[src/rtl/logaritm_pkg.sv]
// logaritm_pkg: shared types and constants for the integer-logarithm unit.
//   state_t  : FSM encoding (IDLE=0, CALC=1, DONE=2)
//   WX/WM/WN : default widths of X (and running power P), base M, result N
//   BASE_MIN : smallest legal base
package logaritm_pkg;

    localparam int WX = 16;
    localparam int WM = 4;
    localparam int WN = 4;

    localparam logic [WM-1:0] BASE_MIN = 4'd2;

    typedef enum logic [1:0] {
        IDLE = 2'd0,
        CALC = 2'd1,
        DONE = 2'd2
    } state_t;

endpackage

[src/rtl/logaritm_discret_if.sv]
// logaritm_discret_if: start/ack request bus of the integer-logarithm unit.
//   master : drives start, X, M; observes ack, busy, N, exact, err (and R)
//   slave  : the logarithm unit itself
// R is present only when LOGARITM_REST_EN is defined.
interface logaritm_discret_if;
    import logaritm_pkg::*;

    logic          start;
    logic [WX-1:0] X;
    logic [WM-1:0] M;
    logic          ack;
    logic          busy;
    logic [WN-1:0] N;
    logic          exact;
    logic          err;
`ifdef LOGARITM_REST_EN
    logic [WX-1:0] R;

    modport master (output start, X, M, input ack, busy, N, exact, err, R);
    modport slave  (input start, X, M, output ack, busy, N, exact, err, R);
`else
    modport master (output start, X, M, input ack, busy, N, exact, err);
    modport slave  (input start, X, M, output ack, busy, N, exact, err);
`endif

endinterface

[src/rtl/pas_log.sv]
// pas_log: one combinational step of the logarithm search.
//   p, mr : running power and latched base
//   xr    : latched operand
//   prod  : p*mr at full WX+WM width (never wraps)
//   le    : prod <= xr, i.e. one more multiplication still fits
module pas_log
    import logaritm_pkg::*;
(
    input  logic [WX-1:0]    p,
    input  logic [WM-1:0]    mr,
    input  logic [WX-1:0]    xr,
    output logic [WX+WM-1:0] prod,
    output logic             le
);

    assign prod = {{WM{1'b0}}, p} * {{WX{1'b0}}, mr};
    assign le   = (prod <= {{WM{1'b0}}, xr});

endmodule

[src/rtl/logaritm_discret.sv]
// logaritm_discret: sequential floor(log_M X) by repeated multiplication from 1.
//   Clk, Rst_n : clock, asynchronous active-low reset
//   bus        : slave side of logaritm_discret_if (start/X/M in,
//                ack/busy/N/exact/err[/R] out)
// Optional: LOGARITM_REST_EN adds the remainder output R = X - M^N.
module logaritm_discret
    import logaritm_pkg::*;
(
    input  logic                Clk,
    input  logic                Rst_n,
    logaritm_discret_if.slave   bus
);

    state_t          state, state_d;
    logic [WX-1:0]   xr, xr_d;
    logic [WM-1:0]   mr, mr_d;
    logic [WX-1:0]   p, p_d;
    logic [WN-1:0]   n, n_d;
    logic            exact, exact_d;
    logic            err, err_d;
    logic            ack, ack_d;
    logic            busy, busy_d;
    logic [WX+WM-1:0] prod;
    logic            le;
`ifdef LOGARITM_REST_EN
    logic [WX-1:0]   r, r_d;
`endif

    pas_log u_pas (
        .p    (p),
        .mr   (mr),
        .xr   (xr),
        .prod (prod),
        .le   (le)
    );

    always_ff @(posedge Clk or negedge Rst_n) begin
        if (!Rst_n) begin
            state <= IDLE;
            xr    <= '0;
            mr    <= '0;
            p     <= '0;
            n     <= '0;
            exact <= 1'b0;
            err   <= 1'b0;
            ack   <= 1'b0;
            busy  <= 1'b0;
`ifdef LOGARITM_REST_EN
            r     <= '0;
`endif
        end else begin
            state <= state_d;
            xr    <= xr_d;
            mr    <= mr_d;
            p     <= p_d;
            n     <= n_d;
            exact <= exact_d;
            err   <= err_d;
            ack   <= ack_d;
            busy  <= busy_d;
`ifdef LOGARITM_REST_EN
            r     <= r_d;
`endif
        end
    end

    always_comb begin
        state_d = state;
        xr_d    = xr;
        mr_d    = mr;
        p_d     = p;
        n_d     = n;
        exact_d = exact;
        err_d   = err;
        ack_d   = 1'b0;     // ack is a single-cycle pulse
        busy_d  = busy;
`ifdef LOGARITM_REST_EN
        r_d     = r;
`endif
        case (state)
            IDLE: begin
                if (bus.start) begin
                    xr_d    = bus.X;
                    mr_d    = bus.M;
                    p_d     = {{(WX-1){1'b0}}, 1'b1};
                    n_d     = '0;
                    exact_d = 1'b0;
                    err_d   = 1'b0;
                    busy_d  = 1'b1;
                    // Base 0/1 never grows and log of 0 is undefined:
                    // report immediately without entering CALC.
                    if (bus.M < BASE_MIN || bus.X == '0) begin
                        err_d   = 1'b1;
                        busy_d  = 1'b0;
                        ack_d   = 1'b1;
`ifdef LOGARITM_REST_EN
                        r_d     = '0;
`endif
                        state_d = DONE;
                    end else begin
                        state_d = CALC;
                    end
                end
            end
            CALC: begin
                if (le) begin
                    p_d = prod[WX-1:0];
                    n_d = n + 1'b1;
                end else begin
                    exact_d = (p == xr);
                    ack_d   = 1'b1;
                    busy_d  = 1'b0;
`ifdef LOGARITM_REST_EN
                    r_d     = xr - p;
`endif
                    state_d = DONE;
                end
            end
            DONE:    state_d = IDLE;
            default: state_d = IDLE;
        endcase
    end

    assign bus.ack   = ack;
    assign bus.busy  = busy;
    assign bus.N     = n;
    assign bus.exact = exact;
    assign bus.err   = err;
`ifdef LOGARITM_REST_EN
    assign bus.R     = r;
`endif

endmodule

[src/flat_wrapper.sv]
// flat-port wrapper written by rule: the top's interface ports become plain ports
module logaritm_discret_flat import logaritm_pkg::*;
  (Clk, Rst_n, bus_start, bus_X, bus_M, bus_ack, bus_busy, bus_N, bus_exact, bus_err);
  logaritm_discret_if bus_i ();
  input  logic Clk;
  input  logic Rst_n;
  input wire logic [$bits(bus_i.start)-1:0] bus_start;
  input wire logic [$bits(bus_i.X)-1:0] bus_X;
  input wire logic [$bits(bus_i.M)-1:0] bus_M;
  output wire logic [$bits(bus_i.ack)-1:0] bus_ack;
  output wire logic [$bits(bus_i.busy)-1:0] bus_busy;
  output wire logic [$bits(bus_i.N)-1:0] bus_N;
  output wire logic [$bits(bus_i.exact)-1:0] bus_exact;
  output wire logic [$bits(bus_i.err)-1:0] bus_err;
  assign bus_i.start = bus_start;
  assign bus_i.X = bus_X;
  assign bus_i.M = bus_M;
  assign bus_ack = bus_i.ack;
  assign bus_busy = bus_i.busy;
  assign bus_N = bus_i.N;
  assign bus_exact = bus_i.exact;
  assign bus_err = bus_i.err;
  logaritm_discret u_core (.Clk(Clk), .Rst_n(Rst_n), .bus(bus_i));
endmodule
[config.mk]
export PLATFORM = ihp-sg13g2
export DESIGN_NAME = logaritm_discret_flat
export DESIGN_NICKNAME = d
export VERILOG_FILES = /design/src/rtl/logaritm_pkg.sv /design/src/rtl/logaritm_discret_if.sv /design/src/rtl/pas_log.sv /design/src/rtl/logaritm_discret.sv /design/src/flat_wrapper.sv
export SDC_FILE = /design/constraint.sdc
export NUM_CORES = 1
export LEC_CHECK = 0
export BUFFER_PORTS_ARGS = -buffer_cell sg13g2_buf_2
export CAP_MARGIN = 30
export CORE_MARGIN = 24
export CORE_UTILIZATION = 35
export DETAILED_ROUTE_END_ITERATION = 10
export GPL_ROUTABILITY_DRIVEN = 0
export GPL_TIMING_DRIVEN = 1
export PLACE_DENSITY = 0.54
export SLEW_MARGIN = 15
export SYNTH_ARGS = -nofsm -noshare
export SYNTH_HDL_FRONTEND = slang
export SYNTH_HIERARCHICAL = 1
export SYNTH_SLANG_ARGS = --single-unit
[constraint.sdc]
create_clock -name Clk -period 4.35 [get_ports Clk]
set_input_delay 1.0875 -clock Clk [delete_from_list [all_inputs] [get_ports Clk]]
set_output_delay 1.0875 -clock Clk [all_outputs]
set_load 0.02 [all_outputs]
Yosys cells after proc, flatten, opt, wreduce, memory -nomap -nowiden

Cells that the tools add are included.

$add $sub $neg: 1
Multiply operators: 1
Magnitude comparators: 2
Equality and inequality tests: 5
Muxes and demuxes: 21
Reductions and logical operators: 8

Operator list:

| cell                                                                          | count |
|---|---|
| 16-bit 2-to-1 mux                                                             | 2 |
| 16-bit case mux with 2 select lines                                           | 1 |
| 20-bit by 16-bit less-or-equal comparator with 1-bit output                   | 1 |
| 16-bit by 4-bit multiplier with 20-bit output                                 | 1 |
| 16-bit equality test                                                          | 1 |
| 16-bit zero test                                                              | 1 |
| 1-bit 2-to-1 mux                                                              | 8 |
| 4-bit 2-to-1 mux                                                              | 2 |
| 4-bit case mux with 2 select lines                                            | 1 |
| 2-bit 2-to-1 mux                                                              | 3 |
| 1-bit case mux with 2 select lines                                            | 3 |
| 3-bit AND reduction                                                           | 2 |
| 4-bit by 1-bit adder with 4-bit output (second input constant)                | 1 |
| 4-bit by 2-bit less-than comparator with 1-bit output (second input constant) | 1 |
| 2-bit != test (second input constant)                                         | 2 |
| 2-bit case mux with 2 select lines                                            | 1 |
| 2-bit AND reduction                                                           | 2 |
| 2-bit by 1-bit equality test with 1-bit output (second input constant)        | 1 |
| 2-bit zero test                                                               | 1 |
| 2-bit by 1-bit != test with 1-bit output (second input constant)              | 1 |
| 2-bit nonzero test                                                            | 1 |
| 1-bit logical OR                                                              | 1 |

Flip-flop bits (word level): 46
Output and inout port bits: 8
Logic and storage cells: 47

Logic depth before layout (Yosys ltp)

Gate-level depths: netlist of the first run.

Depth after elaboration: 5
Mapped depth: 26
Gate-level depth less buffers: 19

Modules after synthesis

The synthesis of the first run kept the hierarchy.

By module, submodules not included:

| module           | times used | cells each | area an instance (um^2) | sequential area each (um^2) |
|---|---|---|---|---|
| pas_log          | 1          | 569        | 5745.7                  | 0.0 |
| logaritm_discret | 1          | 165        | 3701.3                  | 2253.5 |

Worst setup path after synthesis of the first run

Ideal clock, no wire load.

Kind: register -> register
From: register u_core.mr[1]
To: register u_core.p[7]
Setup time: 117 ps
Data arrival time: 2924 ps
Data required time: 4233 ps
Setup slack: 1309 ps
Stages on the path, launching flop included: 25
Path buffers: 7
Clock period less this slack: 3041 ps
Cells stage by stage: dfrbpq_1 buf_16 and2_1 buf_2 nor2_1 a221oi_1 mux2_1 buf_2 nor2_1 or4_1 a221oi_1 or3_1 buf_8 a221oi_1 nor4_2 or2_1 buf_8 nor2_2 a221oi_1 nor4_2 and2_1 buf_4 nor2_2 buf_4 a21o_1

Cells in the longest elaborated chain, start to end: 4

Ends and longest elaborated chain:

| element                                                     | RTL line               | source |
|---|---|---|
| from (decl)                                                 | logaritm_discret.sv:16 | `logic [WM-1:0] mr, mr_d;` |
| from (signal assigned)                                      | logaritm_discret.sv:54 | `mr <= mr_d;` |
| 16-bit by 4-bit multiplier with 20-bit output               | pas_log.sv:16          | `assign prod = {{WM{1'b0}}, p} * {{WX{1'b0}}, mr};` |
| 20-bit by 16-bit less-or-equal comparator with 1-bit output | pas_log.sv:17          | `assign le = (prod <= {{WM{1'b0}}, xr});` |
| net u_core.le                                               | logaritm_discret.sv:24 | `logic le;` |
| 2-bit by 1-bit != test with 1-bit output (no line)          | -                      |  |
| 3-bit AND reduction (no line)                               | -                      |  |
| to (signal assigned)                                        | logaritm_discret.sv:55 | `p <= p_d;` |
| to (decl)                                                   | logaritm_discret.sv:17 | `logic [WX-1:0] p, p_d;` |

The timed path passes the listed nets, and every way through them passes these cells. The select of a mux whose other input is x is not followed.
A chain may end at the register's enable or synchronous reset.

Final worst setup path of the first run

From: register u_core.mr[1]
To: register u_core.p[6]

Same word-level chain as after synthesis.

==> impl_metrics.env, run 1 <==
export IMPL_wl_per_cell_um=24.3
export IMPL_dr_pass1_iters=5
export IMPL_dieHeight_um=212
export IMPL_path_clk_slew_ps=30
export IMPL_fanout_violations=0
export IMPL_maxCapViolCount=0
export IMPL_layout_drive_gt1_share=0.0613
export IMPL_syn_mean_instance_area_um2=12.9
export IMPL_drt_wl_total_um=18600
export IMPL_core_area_um2=25900
export IMPL_finalHoldViolations=0
export IMPL_clk_latency_ps=170
export IMPL_pin_count=31
export IMPL_tightest_slew_ps=417
export IMPL_peakVddDrop_mv=3.16
export IMPL_timing_final_crit_period_ps=3890
export IMPL_grt_pass1_vias=5078
export IMPL_dr_total_vias=4984
export IMPL_critPathArrivalTime_ps=3950
export IMPL_slew_headroom=0.834
export IMPL_die_area_um2=44800
export IMPL_clock_skew_ps=5.00
export IMPL_holdWs_ps=297
export IMPL_cts_tree="done"
export IMPL_synthCells=728
export IMPL_final_common_cell="nand2_1"
export IMPL_setup_viol=0
export IMPL_cts_resized=0
export IMPL_antenna_cells=0
export IMPL_layout_common_cells="nand2_1, xnor2_1, a21oi_1"
export IMPL_synth_fp_nets=751
export IMPL_dp_cells=756
export IMPL_grt_antenna_before_repair=0
export IMPL_dpl_hpwl_um=15400
export IMPL_syn2layout_area_growth_pct=2.63
export IMPL_die_w_um=212
export IMPL_clock_sinks=46
export IMPL_crit_path_end_kind="register"
export IMPL_finalNonFillerCells=767
export IMPL_leakage_uw=1.05
export IMPL_r2r_start="u_core/mr[1]$_DFFE_PN0P_"
export IMPL_vias_per_cell=6.50
export IMPL_ctsHoldBuffers=0
export IMPL_yosysWarningCount=5
export IMPL_final_nets=790
export IMPL_min_path_type="reg2reg"
export IMPL_grt_setup_unrepaired="false"
export IMPL_start_util=0.362
export IMPL_grt_overflow=0
export IMPL_status="finished, final reports clean"
export IMPL_drc_errors=0
export IMPL_grt_total_usage=0.0558
export IMPL_numCtsBuffers=9
export IMPL_tns_ps=0
export IMPL_critical_path_class="reg2reg"
export IMPL_crit_required_ps=4410
export IMPL_cts_root_buf="buf_8"
export IMPL_nWellTaps=0
export IMPL_cp_max_fo=8
export IMPL_maxSlewViolCount=0
export IMPL_post_route_period_util=0.895
export IMPL_wl_metal3_um=8560
export IMPL_first_iter_violations=278
export IMPL_num_rows=42
export IMPL_wl_metal4_um=761
export IMPL_max_freq_mhz=257
export IMPL_critPathLaunch="u_core/mr[1]$_DFFE_PN0P_"
export IMPL_cts_setup_buffers=0
export IMPL_crit_path_start_kind="register"
export IMPL_syn_area_um2=9380
export IMPL_wl_metal2_um=9300
export IMPL_powerDensity_nw_per_um2=322
export IMPL_htreeDepth=3
export IMPL_grt_start_max_net_pins=9
export IMPL_antenna_left=0
export IMPL_fill_cells=1704
export IMPL_min_delay_start="u_core/bus.busy$_DFFE_PN0P_"
export IMPL_numPortBuffers=30
export IMPL_grt_pass1_wl_um=30500
export IMPL_clk_path_buf_depth=2
[sequential cells by signal, indices dropped and copies added (netlist names)]
name and cells:
u_core/mr 4, u_core/xr 16, u_core/p 16, u_core/bus.ack 1
u_core/bus.exact 1, u_core/state 2, u_core/bus.err 1, u_core/bus.N 4
u_core/bus.busy 1
[worst max-delay path, cell delays in order, from the launching register on]
cell and delay (ps):
dfrbpq_1 250, buf_1 190, buf_1 190, a22oi_1 110, o21ai_1 210, xnor2_1 180
xor2_1 220, nor4_1 270, a21oi_1 80, a221oi_1 230, or3_1 210, a21oi_1 120
xor2_1 160, a21oi_1 110, a221oi_1 180, nor4_1 110, nor4_2 200, and2_1 210
buf_1 160, buf_1 190, and2_1 130, a21o_1 60
[metal layers]
metal   part of all wire  vias up  global-route usage
Metal5                 0        -                   0
Metal4             0.041        0             0.00225
Metal3              0.46      122              0.0931
Metal2              0.50     2266               0.132
Metal1                 -     2596                   -
[where the power goes]
group,switching [µW],internal (µW)
logic,1070,791
registers,148,830
clock network,106,153
[final timing paths]
kind                       slack (ps)  cells past startpoint                           to
setup / recovery                  460                     21      u_core/p[6]$_DFFE_PN0P_
hold / removal                    300                      2  u_core/bus.busy$_DFFE_PN0P_
setup reg to reg                  460                     21      u_core/p[6]$_DFFE_PN0P_
hold reg to reg                   300                      2  u_core/bus.busy$_DFFE_PN0P_
max in group asynchronous        2440                      4     u_core/xr[1]$_DFFE_PN0P_
min in group asynchronous        1120                      1    u_core/xr[14]$_DFFE_PN0P_
[cell type report]
cell class | instances | area [µm²] | area share
inverter | 33 | 180 | 0.0187
timing repair buffer | 75 | 599 | 0.0622
multi-input combinational | 602 | 6370 | 0.662
sequential | 46 | 2250 | 0.234
clock buffer | 9 | 212 | 0.0221
clock inverter | 2 | 10.9 | 0.00113
[per-stage QoR]
stage	power (µW)	area, µm²	setup WS (ps)	utilization
6_report	3100	9620	457	0.371
5_1_grt	3360	9620	64.6	0.371
4_1_cts	3110	9620	474	0.371
3_5_place_dp	2830	9400	517	0.363
3_3_place_gp	2800	9400	601	0.363
2_1_floorplan	2500	9380	1320	-
Power figures use the tool's default switching activity.
==> run 2: changes to the inputs <==
--- a/config.mk
+++ b/config.mk
@@ -5,14 +5,15 @@
 export SDC_FILE = /design/constraint.sdc
 export NUM_CORES = 1
 export LEC_CHECK = 0
-export BUFFER_PORTS_ARGS = -buffer_cell sg13g2_buf_2
 export CAP_MARGIN = 30
 export CORE_MARGIN = 24
 export CORE_UTILIZATION = 35
 export DETAILED_ROUTE_END_ITERATION = 10
+export DONT_BUFFER_PORTS = 1
 export GPL_ROUTABILITY_DRIVEN = 0
 export GPL_TIMING_DRIVEN = 1
-export PLACE_DENSITY = 0.54
+export PLACE_DENSITY = 0.53
+export RECOVER_POWER = 50
 export SLEW_MARGIN = 15
 export SYNTH_ARGS = -nofsm -noshare
 export SYNTH_HDL_FRONTEND = slang
==> impl_metrics.env, run 2 (synthesis gave the netlist of run 1 again) <==
export IMPL_status="finished, final reports clean"
export IMPL_path_clk_slew_ps=30
export IMPL_cp_depth=22
export IMPL_cts_resized=0
export IMPL_finalNonFillerCells=734
export IMPL_wl_per_cell_um=24.9
export IMPL_p_int_uw=1760
export IMPL_critical_path_class="reg2reg"
export IMPL_tns_ps=0
export IMPL_post_route_period_util=0.889
export IMPL_reg2reg_to="u_core/bus.N[0]$_DFFE_PN0P_"
export IMPL_worstPathCellList="buf_1 -> buf_1 -> buf_1 -> a22oi_1 -> o21ai_1 -> xnor2_1 -> xnor2_1 -> mux2_1 -> a221oi_1 -> nor2_1 -> or3_1 -> a21oi_1 -> xor2_1 -> a21oi_1 -> a221oi_1 -> nor4_1 -> nor4_2 -> and2_1 -> buf_2 -> nor2_2 -> buf_1 -> mux2_1"
export IMPL_post_place_ws_ps=363
export IMPL_leakage_uw=1.07
export IMPL_powerDensity_nw_per_um2=331
export IMPL_core_area_um2=25900
export IMPL_clk_latency_ps=170
export IMPL_dr_total_vias=4794
export IMPL_drt_wl_total_um=18300
export IMPL_dpl_hpwl_um=15000
export IMPL_numPortBuffers=0
export IMPL_nWellTaps=0
export IMPL_crit_required_ps=4400
export IMPL_syn2layout_area_growth_pct=-0.523
export IMPL_critPathTopFamily="simple AND/OR/NAND/NOR gates"
export IMPL_cp_common_cell="buf_1"
export IMPL_num_rows=42
export IMPL_fanout_violations=0
export IMPL_die_area_um2=44800
export IMPL_numCtsBuffers=9
export IMPL_dr_pass1_iters=4
export IMPL_grt_pass1_vias=4800
export IMPL_critPathLaunch="u_core/mr[2]$_DFFE_PN0P_"
export IMPL_finalHoldViolations=0
export IMPL_grt_antenna_before_repair=0
export IMPL_maxSlewViolCount=0
export IMPL_final_nets=757
export IMPL_reg_largest_list="u_core/p x16, u_core/xr x16"
export IMPL_dp_cells=721
export IMPL_r2r_slack_ps=480
export IMPL_grt_overflow=0
export IMPL_clock_power_share=0.084
export IMPL_critPathArrivalTime_ps=3920
export IMPL_endpoint="u_core/bus.N[0]$_DFFE_PN0P_"
export IMPL_dieHeight_um=212
export IMPL_power_frac_seq=0.322
export IMPL_grt_start_max_net_pins=47
export IMPL_cp_max_fo=8
export IMPL_clock_skew_ps=4.05
export IMPL_antenna_left=0
export IMPL_slowest_stage="dfrbpq_1"
export IMPL_r2r_start="u_core/mr[2]$_DFFE_PN0P_"
export IMPL_swShare=0.428
export IMPL_drc_errors=0
export IMPL_fill_cells=1723
export IMPL_post_route_util=0.360
export IMPL_slew_headroom=0.829
export IMPL_antenna_cells=0
export IMPL_cts_tree="done"
export IMPL_layout_drive_gt1_share=0.0232
export IMPL_tightest_slew_ps=429
export IMPL_vias_per_cell=6.53
export IMPL_combPwrFrac=0.594
export IMPL_path_buf_inv=5
export IMPL_peakVddDrop_mv=4.02
export IMPL_pin_count=31
export IMPL_clock_sinks=46
export IMPL_crit_path_end_kind="register"
export IMPL_min_path_type="reg2reg"
export IMPL_grt_total_usage=0.0539
export IMPL_crit_path_start_kind="register"
export IMPL_first_iter_violations=226
export IMPL_start_util=0.362
export IMPL_timing_final_crit_period_ps=3870
export IMPL_layout_common_cells="nand2_1, xnor2_1, a21oi_1"
export IMPL_htreeDepth=3
export IMPL_final_common_cell="nand2_1"
export IMPL_maxCapViolCount=0
export IMPL_die_w_um=212
export IMPL_setup_viol=0
export IMPL_slowest_delay_ps=260
export IMPL_reg2reg_depth=22
export IMPL_max_freq_mhz=259
export IMPL_grt_pass1_wl_um=29400
export IMPL_p_sw_uw=1320
export IMPL_cts_root_buf="buf_8"
export IMPL_finalWorstSetupSlack_ps=482
export IMPL_grt_setup_unrepaired="false"
export IMPL_clk_path_buf_depth=2
export IMPL_ctsHoldBuffers=0
-- run 2: stage by stage --
step           hold WS (ps)  instance area, µm²  power [µW]
2_1_floorplan           296                9380        2500
3_3_place_gp            323                9090        2790
3_5_place_dp            323                9090        2820
4_1_cts                 330                9320        3090
5_1_grt                 336                9330        3340
6_report                325                9330        3090
-- run 2: routing by layer --
layer	up-vias	share of wire	track usage	wire, µm
Metal1	2527	-	-	-
Metal2	2199	0.51	0.127	9340
Metal3	68	0.47	0.0924	8680
Metal4	0	0.015	0	279
Metal5	-	0	0	0
-- run 2: worst reg2reg max path, stage by stage (launching register included) --
cell	delay, ps
dfrbpq_1	260
buf_1	160
buf_1	150
buf_1	170
a22oi_1	80
o21ai_1	190
xnor2_1	170
xnor2_1	150
mux2_1	210
a221oi_1	220
nor2_1	120
or3_1	230
a21oi_1	140
xor2_1	210
a21oi_1	110
a221oi_1	160
nor4_1	100
nor4_2	200
and2_1	190
buf_2	150
nor2_2	60
buf_1	160
mux2_1	150
-- run 2: power groups by stage --
| stage | Combinational, µW | Clock [µW] | Sequential [µW] |
|---|---|---|---|
| 6_report | 1830 | 260 | 993 |
| 5_1_grt | 2040 | 280 | 1020 |
| 4_1_cts | 1830 | 266 | 999 |
| 3_5_place_dp | 1820 | 0 | 1000 |
| 3_3_place_gp | 1780 | 0 | 1000 |
| 2_1_floorplan | 1570 | 0 | 934 |
-- run 2: what timing repair did --
| action | in CTS | in global routing |
|---|---|---|
| setup endpoints to repair | 0 | 11 |
| setup buffers | 0 | 2 |
| hold endpoints to repair | 0 | 0 |
-- run 2: worst min path at each step --
| stage | endpoint | depth (start not counted) | from | slack [ps] |
|---|---|---|---|---|
| global placement | u_core/state[1]$_DFFE_PN0P_ | 1 | u_core/state[1]$_DFFE_PN0P_ | 320 |
| CTS | u_core/state[1]$_DFFE_PN0P_ | 1 | u_core/state[1]$_DFFE_PN0P_ | 330 |
| detailed placement | u_core/state[1]$_DFFE_PN0P_ | 1 | u_core/state[1]$_DFFE_PN0P_ | 320 |
| global route | u_core/state[1]$_DFFE_PN0P_ | 1 | u_core/state[1]$_DFFE_PN0P_ | 340 |
| finish | u_core/state[1]$_DFFE_PN0P_ | 1 | u_core/state[1]$_DFFE_PN0P_ | 320 |
| floorplan | u_core/bus.ack$_DFF_PN0_ | 1 | u_core/state[1]$_DFFE_PN0P_ | 300 |
-- run 2: final cells by class --
cell class,count,area (µm²),area share
inverters,33,180,0.0193
flip-flops and latches,46,2250,0.242
clock inverters,2,10.9,0.00117
repair buffers,42,307,0.0329
clock buffers,9,212,0.0228
multi-input cells,602,6360,0.682
==> run 3: changes to the inputs <==
==> constraint.sdc (replaced) <==
create_clock -name Clk -period 4.37 [get_ports Clk]
set_input_delay 1.0925 -clock Clk [delete_from_list [all_inputs] [get_ports Clk]]
set_output_delay 1.0925 -clock Clk [all_outputs]
set_load 0.02 [all_outputs]
==> impl_metrics.env, run 3 (synthesis gave the netlist of run 1 again) <==
export IMPL_status="finished, final reports clean"
export IMPL_die_area_um2=44800
export IMPL_grt_setup_unrepaired="false"
export IMPL_final_nets=754
export IMPL_cts_tree="done"
export IMPL_powerDensity_nw_per_um2=331
export IMPL_fill_cells=1729
export IMPL_critPathArrivalTime_ps=4010
export IMPL_dieHeight_um=212
export IMPL_drt_wl_total_um=18400
export IMPL_layout_drive_gt1_share=0.0246
export IMPL_maxCapViolCount=0
export IMPL_crit_path_start_kind="register"
export IMPL_vias_per_cell=6.57
export IMPL_dr_pass1_iters=4
export IMPL_clock_skew_ps=4.58
export IMPL_grt_antenna_before_repair=0
export IMPL_antenna_left=0
export IMPL_num_rows=42
export IMPL_min_path_type="reg2reg"
export IMPL_grt_overflow=0
export IMPL_dpl_hpwl_um=15000
export IMPL_nWellTaps=0
export IMPL_timing_final_crit_period_ps=3950
export IMPL_clk_latency_ps=170
export IMPL_cts_setup_buffers=0
export IMPL_numCtsBuffers=9
export IMPL_cp_max_fo=8
export IMPL_peakVddDrop_mv=7.22
export IMPL_fanout_violations=0
export IMPL_layout_common_cells="nand2_1, xnor2_1, a21oi_1"
export IMPL_setup_viol=0
export IMPL_grt_start_max_net_pins=47
export IMPL_final_common_cell="nand2_1"
export IMPL_grt_total_usage=0.0540
export IMPL_reg2reg_depth=22
export IMPL_antenna_cells=0
export IMPL_clock_sinks=46
export IMPL_tns_ps=0
export IMPL_path_clk_slew_ps=30
export IMPL_cts_resized=0
export IMPL_reg_largest_list="u_core/p x16, u_core/xr x16"
export IMPL_grt_pass1_vias=4656
export IMPL_crit_required_ps=4430
export IMPL_pin_count=31
export IMPL_leakage_uw=1.07
export IMPL_r2r_slack_ps=420
export IMPL_post_route_period_util=0.905
export IMPL_post_route_cell_area_um2=9310
export IMPL_dr_total_vias=4800
export IMPL_ctsHoldBuffers=0
export IMPL_start_util=0.362
export IMPL_first_iter_violations=247
export IMPL_die_w_um=212
export IMPL_critical_path_class="reg2reg"
export IMPL_finalHoldViolations=0
export IMPL_dp_cells=720
export IMPL_wl_per_cell_um=25.2
export IMPL_max_freq_mhz=253
export IMPL_slew_headroom=0.834
export IMPL_clk_path_buf_depth=2
export IMPL_syn2layout_area_growth_pct=-0.735
export IMPL_htreeDepth=3
export IMPL_drc_errors=0
export IMPL_crit_path_end_kind="register"
export IMPL_postPlaceCellArea_um2=9090
export IMPL_hold_path_depth=1
export IMPL_tightest_slew_ps=417
export IMPL_maxSlewViolCount=0
export IMPL_grt_pass1_wl_um=29000
export IMPL_cts_root_buf="buf_8"
export IMPL_core_area_um2=25900
export IMPL_finalNonFillerCells=731
export IMPL_numPortBuffers=0
==> run 3: cell types whose count changed in the layout (fill, tap and decap cells not counted) <==
cell	delta
buf_2	+1
buf_1	-4
==> run 3: metal layers <==
layer	vias to the layer above	wire length [µm]	track usage
Metal5	-	5	0
Metal4	2	356	0
Metal1	2519	-	-
Metal2	2197	9380	0.130
Metal3	82	8710	0.0901
==> run 3: stage by stage <==
step                total power, µW  setup WS [ps]  hold slack (ps)  utilization
detailed placement             2820            467              326        0.351
floorplan                      2490           1340              296            -
finish                         3080            416              323        0.359
global route                   3330           49.7              341        0.359
global placement               2780            598              320        0.351
CTS                            3090            446              336        0.359
==> run 3: power breakdown <==
group	total [µW]	switching [µW]	internal, µW
Combinational	1840	1070	774
Sequential	985	158	827
Clock	257	104	153
Total	3080	1330	1750
==> run 3: path summary, 6_finish.rpt <==
| check | endpoint | from |
|---|---|---|
| worst min-delay path | u_core/state[1]$_DFFE_PN0P_ | u_core/state[1]$_DFFE_PN0P_ |
| min in group asynchronous | u_core/bus.busy$_DFFE_PN0P_ | Rst_n |
| max in group asynchronous | u_core/p[0]$_DFFE_PN0P_ | Rst_n |
| worst min register to register | u_core/state[1]$_DFFE_PN0P_ | u_core/state[1]$_DFFE_PN0P_ |
| worst max-delay path | u_core/bus.N[0]$_DFFE_PN0P_ | u_core/mr[1]$_DFFE_PN0P_ |
| worst max register to register | u_core/bus.N[0]$_DFFE_PN0P_ | u_core/mr[1]$_DFFE_PN0P_ |
==> run 3: worst max-delay path, stage by stage, from the launching register on <==
cell	delay, ps
dfrbpq_1	220
buf_1	170
buf_1	170
buf_1	170
buf_1	200
nand2_1	140
xnor2_1	130
xnor2_1	140
xnor2_1	260
a21oi_1	120
o21ai_1	290
nor2b_1	170
a221oi_1	120
nor3_1	180
xnor2_1	210
a21o_1	160
o21ai_1	70
nor4_2	190
and2_1	150
buf_1	180
nor2_2	80
buf_1	170
mux2_1	150
==> run 3: layout make-up <==
| type | count | area (µm²) | share of cell area |
|---|---|---|---|
| clock buffers | 9 | 212 | 0.0228 |
| clock inverters | 2 | 10.9 | 0.00117 |
| inverters | 33 | 180 | 0.0193 |
| multi-input cells | 602 | 6360 | 0.684 |
| flip-flops and latches | 46 | 2250 | 0.242 |
| repair buffers | 39 | 287 | 0.0308 |
